===== src/rtl/pacman_mover.sv =====
// Tile-stepping mover for a Pac-Man style maze: buffers the requested direction,
// asks the wall ROM about neighbouring tiles once per movement tick, and advances.
module pacman_mover #(
    parameter int GRID_W   = 28,
    parameter int GRID_H   = 31,
    parameter int MOVE_DIV = 2500000,
    parameter int START_X  = 13,
    parameter int START_Y  = 23
) (
    input  logic       clk,
    input  logic       reset,
    input  logic [2:0] direction,
    output logic [4:0] query_x,
    output logic [4:0] query_y,
    input  logic       wall_hit,
    output logic [4:0] pos_x,
    output logic [4:0] pos_y,
    output logic [2:0] heading,
    output logic       moved,
    output logic       blocked
);

    localparam logic [2:0]  DIR_NONE  = 3'd0;
    localparam logic [2:0]  DIR_RIGHT = 3'd1;
    localparam logic [2:0]  DIR_DOWN  = 3'd4;
    localparam logic [4:0]  X_MAX     = 5'(GRID_W - 1);
    localparam logic [4:0]  Y_MAX     = 5'(GRID_H - 1);
    localparam logic [4:0]  X_START   = 5'(START_X);
    localparam logic [4:0]  Y_START   = 5'(START_Y);
    localparam logic [23:0] CNT_MAX   = 24'(MOVE_DIV - 1);

    typedef enum logic [2:0] {IDLE, Q_WANT, S_WANT, Q_HEAD, S_HEAD} state_t;

    state_t      state_reg, state_next;
    logic [23:0] cnt_reg, cnt_next;
    logic [2:0]  want_reg, want_next;
    logic [2:0]  heading_reg, heading_next;
    logic [2:0]  step_dir_reg, step_dir_next;
    logic [4:0]  pos_x_reg, pos_x_next;
    logic [4:0]  pos_y_reg, pos_y_next;
    logic [4:0]  query_x_reg, query_x_next;
    logic [4:0]  query_y_reg, query_y_next;
    logic        oob_reg, oob_next;
    logic        moved_reg, moved_next;
    logic        blocked_reg, blocked_next;

    logic        tick;
    logic        hit;

    // Neighbour table indexed by direction code; unused codes map to the current tile.
    logic [4:0]  nbr_x   [0:7];
    logic [4:0]  nbr_y   [0:7];
    logic        nbr_oob [0:7];

    genvar gi;
    generate
        for (gi = 0; gi < 8; gi++) begin : g_nbr
            if (gi == 1) begin : g_right
                assign nbr_x[gi]   = (pos_x_reg == X_MAX) ? 5'd0 : pos_x_reg + 5'd1;
                assign nbr_y[gi]   = pos_y_reg;
                assign nbr_oob[gi] = 1'b0;
            end else if (gi == 2) begin : g_left
                assign nbr_x[gi]   = (pos_x_reg == 5'd0) ? X_MAX : pos_x_reg - 5'd1;
                assign nbr_y[gi]   = pos_y_reg;
                assign nbr_oob[gi] = 1'b0;
            end else if (gi == 3) begin : g_up
                // Off the top edge: keep the query on the current tile and force a wall.
                assign nbr_x[gi]   = pos_x_reg;
                assign nbr_y[gi]   = (pos_y_reg == 5'd0) ? pos_y_reg : pos_y_reg - 5'd1;
                assign nbr_oob[gi] = (pos_y_reg == 5'd0);
            end else if (gi == 4) begin : g_down
                assign nbr_x[gi]   = pos_x_reg;
                assign nbr_y[gi]   = (pos_y_reg == Y_MAX) ? pos_y_reg : pos_y_reg + 5'd1;
                assign nbr_oob[gi] = (pos_y_reg == Y_MAX);
            end else begin : g_self
                assign nbr_x[gi]   = pos_x_reg;
                assign nbr_y[gi]   = pos_y_reg;
                assign nbr_oob[gi] = 1'b0;
            end
        end
    endgenerate

    assign tick = (cnt_reg == CNT_MAX);
    assign hit  = wall_hit | oob_reg;

    // State register
    always_ff @(posedge clk) begin
        if (!reset) begin
            state_reg <= IDLE;
        end else begin
            state_reg <= state_next;
        end
    end

    // Next-state logic
    always_comb begin
        state_next = state_reg;
        case (state_reg)
            IDLE: begin
                if (tick && want_reg != DIR_NONE) begin
                    state_next = Q_WANT;
                end else if (tick && heading_reg != DIR_NONE) begin
                    state_next = Q_HEAD;
                end
            end
            Q_WANT: state_next = S_WANT;
            S_WANT: begin
                if (hit && heading_reg != DIR_NONE) begin
                    state_next = Q_HEAD;
                end else begin
                    state_next = IDLE;
                end
            end
            Q_HEAD: state_next = S_HEAD;
            S_HEAD: state_next = IDLE;
            default: state_next = IDLE;
        endcase
    end

    // Datapath and pulse outputs
    always_comb begin
        cnt_next      = tick ? 24'd0 : cnt_reg + 24'd1;
        want_next     = want_reg;
        heading_next  = heading_reg;
        step_dir_next = step_dir_reg;
        pos_x_next    = pos_x_reg;
        pos_y_next    = pos_y_reg;
        query_x_next  = query_x_reg;
        query_y_next  = query_y_reg;
        oob_next      = oob_reg;
        moved_next    = 1'b0;
        blocked_next  = 1'b0;

        if (direction >= DIR_RIGHT && direction <= DIR_DOWN) begin
            want_next = direction;
        end

        case (state_reg)
            IDLE: begin
                if (tick && want_reg != DIR_NONE) begin
                    query_x_next  = nbr_x[want_reg];
                    query_y_next  = nbr_y[want_reg];
                    oob_next      = nbr_oob[want_reg];
                    step_dir_next = want_reg;
                end else if (tick && heading_reg != DIR_NONE) begin
                    query_x_next  = nbr_x[heading_reg];
                    query_y_next  = nbr_y[heading_reg];
                    oob_next      = nbr_oob[heading_reg];
                    step_dir_next = heading_reg;
                end
            end
            S_WANT: begin
                // The direction latched at query time becomes the heading, so a
                // want change during the lookup cannot mislabel the move.
                if (!hit) begin
                    pos_x_next   = query_x_reg;
                    pos_y_next   = query_y_reg;
                    heading_next = step_dir_reg;
                    moved_next   = 1'b1;
                end else if (heading_reg != DIR_NONE) begin
                    query_x_next  = nbr_x[heading_reg];
                    query_y_next  = nbr_y[heading_reg];
                    oob_next      = nbr_oob[heading_reg];
                    step_dir_next = heading_reg;
                end
            end
            S_HEAD: begin
                if (!hit) begin
                    pos_x_next = query_x_reg;
                    pos_y_next = query_y_reg;
                    moved_next = 1'b1;
                end else begin
                    heading_next = DIR_NONE;
                    blocked_next = 1'b1;
                end
            end
            default: ;
        endcase
    end

    always_ff @(posedge clk) begin
        if (!reset) begin
            cnt_reg      <= 24'd0;
            want_reg     <= DIR_NONE;
            heading_reg  <= DIR_NONE;
            step_dir_reg <= DIR_NONE;
            pos_x_reg    <= X_START;
            pos_y_reg    <= Y_START;
            query_x_reg  <= X_START;
            query_y_reg  <= Y_START;
            oob_reg      <= 1'b0;
            moved_reg    <= 1'b0;
            blocked_reg  <= 1'b0;
        end else begin
            cnt_reg      <= cnt_next;
            want_reg     <= want_next;
            heading_reg  <= heading_next;
            step_dir_reg <= step_dir_next;
            pos_x_reg    <= pos_x_next;
            pos_y_reg    <= pos_y_next;
            query_x_reg  <= query_x_next;
            query_y_reg  <= query_y_next;
            oob_reg      <= oob_next;
            moved_reg    <= moved_next;
            blocked_reg  <= blocked_next;
        end
    end

    assign query_x = query_x_reg;
    assign query_y = query_y_reg;
    assign pos_x   = pos_x_reg;
    assign pos_y   = pos_y_reg;
    assign heading = heading_reg;
    assign moved   = moved_reg;
    assign blocked = blocked_reg;

endmodule


===== config.mk =====
export PLATFORM = asap7
export DESIGN_NAME = pacman_mover
export DESIGN_NICKNAME = d
export VERILOG_FILES = /design/src/rtl/pacman_mover.sv
export SDC_FILE = /design/constraint.sdc
export NUM_CORES = 1
export LEC_CHECK = 0
export BUFFER_PORTS_ARGS = -buffer_cell BUFx2_ASAP7_75t_R
export CAP_MARGIN = 20
export CORE_ASPECT_RATIO = 1.25
export CORE_MARGIN = 1.5
export CORE_UTILIZATION = 40
export CORNER = TC
export CTS_CLUSTER_DIAMETER = 20
export DETAILED_ROUTE_END_ITERATION = 8
export GPL_TIMING_DRIVEN = 1
export MAX_ROUTING_LAYER = M5
export SLEW_MARGIN = 20
export SYNTH_ARGS = -nofsm -noshare
export SYNTH_HDL_FRONTEND = slang
export SYNTH_SLANG_ARGS = --single-unit

===== constraint.sdc =====
# times in ps, capacitances in fF
create_clock -name clk -period 441 [get_ports clk]
set_input_delay 22.05 -clock clk [delete_from_list [all_inputs] [get_ports clk]]
set_output_delay 22.05 -clock clk [all_outputs]
set_load 2 [all_outputs]

==> results.sh, run 1 <==
export IMPL_cp_data_required_time_ps=491
export IMPL_timing_final_crit_share_pct=90.78
export IMPL_root_buffer="BUFx4"
export IMPL_largest_register_ffs=24
export IMPL_vdd_ir_drop_max_mv=1.979
export IMPL_syn_area_um2=54.37
export IMPL_period_needed_ps=400.3
export IMPL_overflow=0
export IMPL_whs_path_depth=3
export IMPL_grt_max_degree=28
export IMPL_die_area_um2=215.3
export IMPL_crit_end="cnt_reg[23]"
export IMPL_fmax_ghz=2.498
export IMPL_cp_end_kind="flip-flop"
export IMPL_htree_levels=3
export IMPL_grt_pass1_wl_mm=1.920
export IMPL_cts_buffer_depth=2
export IMPL_fp_dieW_um=13.43
export IMPL_rsz0062_at_grt="no"
export IMPL_power_leakage_nw=62.14
export IMPL_grt_use_total_pct=8.889
export IMPL_p_switching_w=0.00007842
export IMPL_hold_class="input port to flip-flop"
export IMPL_share_comb_of_total_power_pct=6.0
export IMPL_drive_above_1_share_pct=32.13
export IMPL_grt_pass1_vias=3905
export IMPL_first_pass_iters=4
export IMPL_gp_congestion=0.5855
export IMPL_dr_total_vias=4201
export IMPL_antennaDiodeCount=0
export IMPL_cp_slowest_cell="DFFHQNx1"
export IMPL_r2r_slack_ps=41
export IMPL_p_seq_share_pct=49.6
export IMPL_slew_headroom_pct=63.58
export IMPL_die_h_um=16.03
export IMPL_critPathMaxFanout=6
export IMPL_status="complete, no violations"
export IMPL_cp_common_cell="OR4x1"
export IMPL_routed_via_density=7.096
export IMPL_final_setup_viol_count=0
export IMPL_cp_startpoint="cnt_reg[0]"
export IMPL_p_clk_share_pct=44.4
export IMPL_whs_ps=3.105
export IMPL_ys_seq_area_share_pct=31.64
export IMPL_synth_cell_type_count=32
export IMPL_row_count=47
export IMPL_drc_errors=0
export IMPL_synthToLayoutAreaGrowth_pct=11.02
export IMPL_ys_ff_latch=59
export IMPL_p_sw_share_pct=24.33
export IMPL_worst_path_stages=7
export IMPL_reg2reg_from="cnt_reg[0]"
export IMPL_synth_area_per_cell_um2=0.1164
export IMPL_tns_ps=0
export IMPL_skew_ps=4.904
export IMPL_drt_iter0_markers=89
export IMPL_cp_arrival_ps=450
export IMPL_power_density_nw_per_um2=5340
export IMPL_clk_latency_ps=63
export IMPL_fillers=720
export IMPL_rr_worst_depth=7
export IMPL_synthFlopType="DFFHQNx1"
export IMPL_core_area_um2=131.6
export IMPL_fin_nets=499
export IMPL_cts_sinks=59
export IMPL_cts_tree="built"
export IMPL_crit_type="flip-flop to flip-flop"
export IMPL_ys_async_sr_fraction_pct=0
export IMPL_cts_setup_buffers=0
export IMPL_io_buffer_count=30
export IMPL_start_util_pct=41.32
export IMPL_slowest_delay_ps=73
export IMPL_r2r_end="cnt_reg[23]"
export IMPL_startpoint_type="flip-flop"
export IMPL_utilization_pct=45.88
export IMPL_post_drt_wl_per_cell_um=2.047
export IMPL_hpwl_um=873.4
export IMPL_worstMarginPinSlew_ps=116.5
export IMPL_drt_total_wl_mm=1.212
export IMPL_p_int_w=0.0002439
export IMPL_cts_buffers=9
export IMPL_crit_family="simple AND/OR/NAND/NOR gates"
export IMPL_worstPathCellList="OR5x1, OR4x1, OR5x1, OR4x1, OR4x1, XOR2x2, AND2x2"
export IMPL_synthesis_nets=473
export IMPL_drv_slew=0
export IMPL_yosys_warnings=1
export IMPL_multi_input_area_um2=33.15
export IMPL_drtAntennaViolNets=0
export IMPL_clk_pin_slew_ps=23
export IMPL_syn_inst=467
export IMPL_hold_violations=0
export IMPL_ios=31
export IMPL_max_cap_violations=0
export IMPL_seq_area_um2=17.20
export IMPL_critPathBufInv=0
-- worst reg2reg max path, stage by stage (launching register included) --
cell and delay [ps]:
DFFHQNx1 73, OR5x1 52, OR4x1 44, OR5x1 60
OR4x1 57, OR4x1 48, XOR2x2 36, AND2x2 19
-- final cells by class --
type | count | area share (%)
Clock buffer | 13 | 2.826
Clock inverter | 3 | 0.5314
Inverter | 50 | 3.623
Multi-Input combinational cell | 333 | 54.93
Sequential cell | 59 | 28.50
Tap cell | 94 | 4.541
Timing Repair Buffer | 40 | 5.048
-- per-stage QoR --
stage               std cells  worst slack (ps)  total power (W)  cell area (µm²)
global placement          575             44.76        0.0001855            58.26
global route              592             30.10        0.0003317            60.36
floorplan                 467             27.83        0.0001824            54.37
finish                    592             40.65        0.0003223            60.36
CTS                       592             41.66        0.0003244            60.36
detailed placement        575             40.99        0.0001858            58.26
-- power groups by stage --
stage               combinational [W]  sequential [W]  clock (W)
global route                0.0000202        0.000160   0.000152
CTS                         0.0000194        0.000160   0.000145
detailed placement          0.0000192        0.000167          0
finish                      0.0000193        0.000160   0.000143
floorplan                   0.0000159        0.000167          0
global placement            0.0000191        0.000166          0
-- layout by cell type (no fill, tap or decap), drive strengths merged, types with 2 or more instances in the layout --
master	netlist	layout
OA211	18	18
XOR2	7	7
AND4	9	9
AO221	4	4
AND3	43	43
AO21	34	34
AND5	4	4
DFFHQN	59	59
OA21	29	29
AND2	30	30
XNOR2	5	5
BUF	25	53
NOR2	22	22
NAND3	3	3
OR4	17	17
NAND2	49	49
OR5	2	2
AO32	5	5
OR2	10	10
OAI21	10	10
INV	50	53
OR3	22	22
-- cells by family after synthesis --
kind of cell              Yosys count  synth area share (%)
and+or+nand+nor                   211                 35.37
AOI/OAI and AO/OA                 110                 22.07
buffers and inverters              75                 7.375
DFF                                59                 31.64
xor gates and xnor gates           12                 3.540
-- repair_timing --
item / 4_1_cts / 5_1_grt
hold buffers: 1 / 0
resized for setup: 0 / 0
hold endpoints to repair: 6 / 0
-- synth_stat cells (4+ instances only) --
library cell | count | area share, %
AND4x1 | 9 | 1.7
OA211x2 | 18 | 3.9
BUFx2 | 25 | 3.4
AO21x1 | 34 | 5.5
AND5x1 | 4 | 0.86
XNOR2x2 | 5 | 1.5
AND3x1 | 43 | 6.9
AND2x2 | 30 | 4.8
OA21x2 | 29 | 5.4
NOR2x1 | 22 | 3.5
AO32x1 | 5 | 1.1
OR2x2 | 10 | 1.6
OAI21x1 | 10 | 2.1
INVx1 | 50 | 4.0
AO221x1 | 4 | 1.1
XOR2x2 | 7 | 2.1
OR3x1 | 22 | 3.5
DFFHQNx1 | 59 | 32
NAND2x1 | 49 | 7.9
OR4x1 | 17 | 3.2
-- routing by layer --
layer,vias to the layer above,routed length (µm),global-route usage (%)
M1,1678,-,-
M2,2324,460,14.12
M3,165,660,15.05
M4,34,55,1.309
M5,0,36,2.375
M6,0,0,-
M7,-,0,-
-- worst min-delay path by stage --
stage | from | to | slack [ps]
floorplan | direction[2] | want_reg[2] | 47
global placement | reset | pos_y[0] | 55
detailed placement | reset | pos_y[0] | 55
CTS | reset | pos_y[0] | 1
global route | reset | pos_y[0] | 2
finish | reset | pos_y[0] | 3
Note: power is estimated with default switching activity, not from simulation.
==> inputs of run 2 (changes only) <==
--- a/config.mk
+++ b/config.mk
@@ -5,6 +5,7 @@
 export SDC_FILE = /design/constraint.sdc
 export NUM_CORES = 1
 export LEC_CHECK = 0
+export ABC_AREA = 1
 export BUFFER_PORTS_ARGS = -buffer_cell BUFx2_ASAP7_75t_R
 export CAP_MARGIN = 20
 export CORE_ASPECT_RATIO = 1.25
==> results.sh, run 2 <==
export IMPL_status="complete, no violations"
export IMPL_crit_type="flip-flop to flip-flop"
export IMPL_synth_area_per_cell_um2=0.1131
export IMPL_vdd_ir_drop_max_mv=1.700
export IMPL_power_density_nw_per_um2=5108
export IMPL_cp_data_required_time_ps=492
export IMPL_rsz0062_at_grt="no"
export IMPL_drtAntennaViolNets=0
export IMPL_drv_slew=0
export IMPL_power_w=0.0003653
export IMPL_fmax_ghz=2.831
export IMPL_rr_worst_depth=8
export IMPL_drc_errors=0
export IMPL_synth_cell_type_count=33
export IMPL_row_count=52
export IMPL_ys_async_sr_fraction_pct=0
export IMPL_synthesis_nets=582
export IMPL_period_needed_ps=353.2
export IMPL_cp_arrival_ps=404
export IMPL_antennaDiodeCount=0
export IMPL_timing_final_crit_share_pct=80.10
export IMPL_routed_via_density=6.650
export IMPL_die_area_um2=248.9
export IMPL_worstMarginPinSlew_ps=230.4
export IMPL_synthFlopType="DFFHQNx1"
export IMPL_largest_register_ffs=24
export IMPL_slew_headroom_pct=28.00
export IMPL_cts_setup_buffers=0
export IMPL_synthToLayoutAreaGrowth_pct=9.805
export IMPL_synthTopCellsByCount="NOR2x1, INVx1, NAND2x1, DFFHQNx1, AO21x1"
export IMPL_overflow=0
export IMPL_fillers=866
export IMPL_ys_seq_area_share_pct=26.42
export IMPL_io_buffer_count=30
export IMPL_grt_max_degree=24
export IMPL_holdPathEnd="blocked"
export IMPL_critPathMaxFanout=14
export IMPL_post_drt_wl_per_cell_um=1.992
export IMPL_r2r_slack_ps=88
export IMPL_worstPathCellList="NAND2x2, NOR2x1, INVx1, AO21x1, OAI21x1, BUFx3, AO21x1, AOI21x1"
export IMPL_syn_area_um2=65.13
export IMPL_ys_ff_latch=59
export IMPL_synth_top_cells_by_area="DFFHQNx1, NOR2x1, AOI21x1"
export IMPL_hold_class="input port to flip-flop"
export IMPL_core_area_um2=160.0
export IMPL_whs_ps=2.193
export IMPL_clk_pin_slew_ps=22
export IMPL_hold_violations=0
export IMPL_yosys_warnings=1
export IMPL_min_from="wall_hit"
export IMPL_cts_sinks=59
export IMPL_cts_buffer_depth=2
export IMPL_die_h_um=17.27
export IMPL_cp_slowest_cell="DFFHQNx1"
export IMPL_htree_levels=3
export IMPL_synth_area_leader_cell="DFFHQNx1"
export IMPL_gp_congestion=0.5539
export IMPL_cts_resized=0
export IMPL_grt_pass1_vias=4574
export IMPL_drive_above_1_share_pct=22.31
export IMPL_tns_ps=0
export IMPL_max_cap_violations=0
export IMPL_grt_use_total_pct=9.257
export IMPL_fp_dieW_um=14.41
export IMPL_grt_pass1_wl_mm=2.275
export IMPL_reg2reg_from="heading[0]"
export IMPL_startpoint_type="flip-flop"
export IMPL_cp_end_kind="flip-flop"
export IMPL_syn_inst=576
export IMPL_cp_common_cell="AO21x1"
export IMPL_fin_nets=606
export IMPL_cts_buffers=9
export IMPL_r2r_end="query_x[4]"
export IMPL_dr_total_vias=4715
export IMPL_root_buffer="BUFx4"
export IMPL_drt_total_wl_mm=1.412
export IMPL_hpwl_mm=1.111
export IMPL_final_setup_viol_count=0
export IMPL_ios=31
export IMPL_whs_path_depth=4
export IMPL_drt_iter0_markers=77
export IMPL_skew_ps=5.096
export IMPL_start_util_pct=40.71
export IMPL_final_cell_mix="NOR2x1, INVx1, NAND2x1"
export IMPL_power_leakage_nw=69.26
export IMPL_first_pass_iters=3
export IMPL_final_common_cell="NOR2x1"
export IMPL_cts_tree="built"
export IMPL_synth_most_common_cell="NOR2x1"
export IMPL_clk_latency_ps=64
export IMPL_slowest_delay_ps=90
export IMPL_synth_top_area_share_pct=26.42
[run 2: power by group]
| part | leakage, nW | internal, W | switching [W] |
|---|---|---|---|
| Clock | 3.63 | 0.000112 | 0.0000673 |
| Sequential | 12.8 | 0.000158 | 0.00000134 |
| Combinational | 52.8 | 0.00000975 | 0.0000163 |
[run 2: worst max-delay path by stage]
stage / depth (start not counted) / from / endpoint / slack (ps)
global placement: 8 / heading[0] / query_x[4] / 94
finish: 8 / heading[0] / query_x[4] / 88
CTS: 8 / heading[0] / step_dir_reg[1] / 90
global route: 8 / heading[0] / query_x[1] / 75
floorplan: 9 / cnt_reg[13] / step_dir_reg[0] / 151
detailed placement: 8 / heading[0] / step_dir_reg[1] / 90
[run 2: timing repair]
action / 4_1_cts / 5_1_grt
setup endpoints to repair: 0 / 0
endpoints found under the hold margin: 1 / 0
hold buffers: 1 / 0
[run 2: cell families after synthesis]
family	count (synthesis)	share of synthesized area [%]
xor+xnor	8	1.970
compound gates	168	27.09
flops	59	26.42
buf+inv	97	8.238
simple gates	244	36.29
[run 2: critical path: cells and delay by family, from the launching register on]
family	cells	cell delay [ps]
AO/OA/AOI/OAI	4	107
flip-flops	1	90
AND/OR/NAND/NOR	2	70
buffers and inverters	2	68
[run 2: final cells by class]
cell class,instances,area (µm²),share of cell area [%]
flip-flops and latches,59,17.20,24.06
repair buffers,38,2.872,4.016
well taps,104,3.033,4.241
clock inverters,2,0.1750,0.2446
inverters,72,3.266,4.567
multi-input cells,420,42.56,59.51
clock buffers,14,2.406,3.364
[run 2: per-stage QoR]
| stage | setup slack (ps) | instance area [µm²] | cells | utilization, % |
|---|---|---|---|---|
| CTS | 90.14 | 71.51 | 709 | 44.70 |
| global placement | 94.23 | 68.86 | 692 | 43.05 |
| detailed placement | 89.59 | 68.86 | 692 | 43.05 |
| finish | 87.76 | 71.51 | 709 | 44.70 |
| global route | 74.55 | 71.51 | 709 | 44.70 |
| floorplan | 150.5 | 65.13 | 576 | - |
[run 2: layer usage]
layer / part of all wire [%] / track usage (%) / wire length [µm]
M6: 0 / - / 0
M4: 4.2 / 1.446 / 60
M2: 35 / 13.64 / 498
M7: 0 / - / 0
M5: 2.4 / 2.011 / 34
M3: 58 / 16.89 / 818
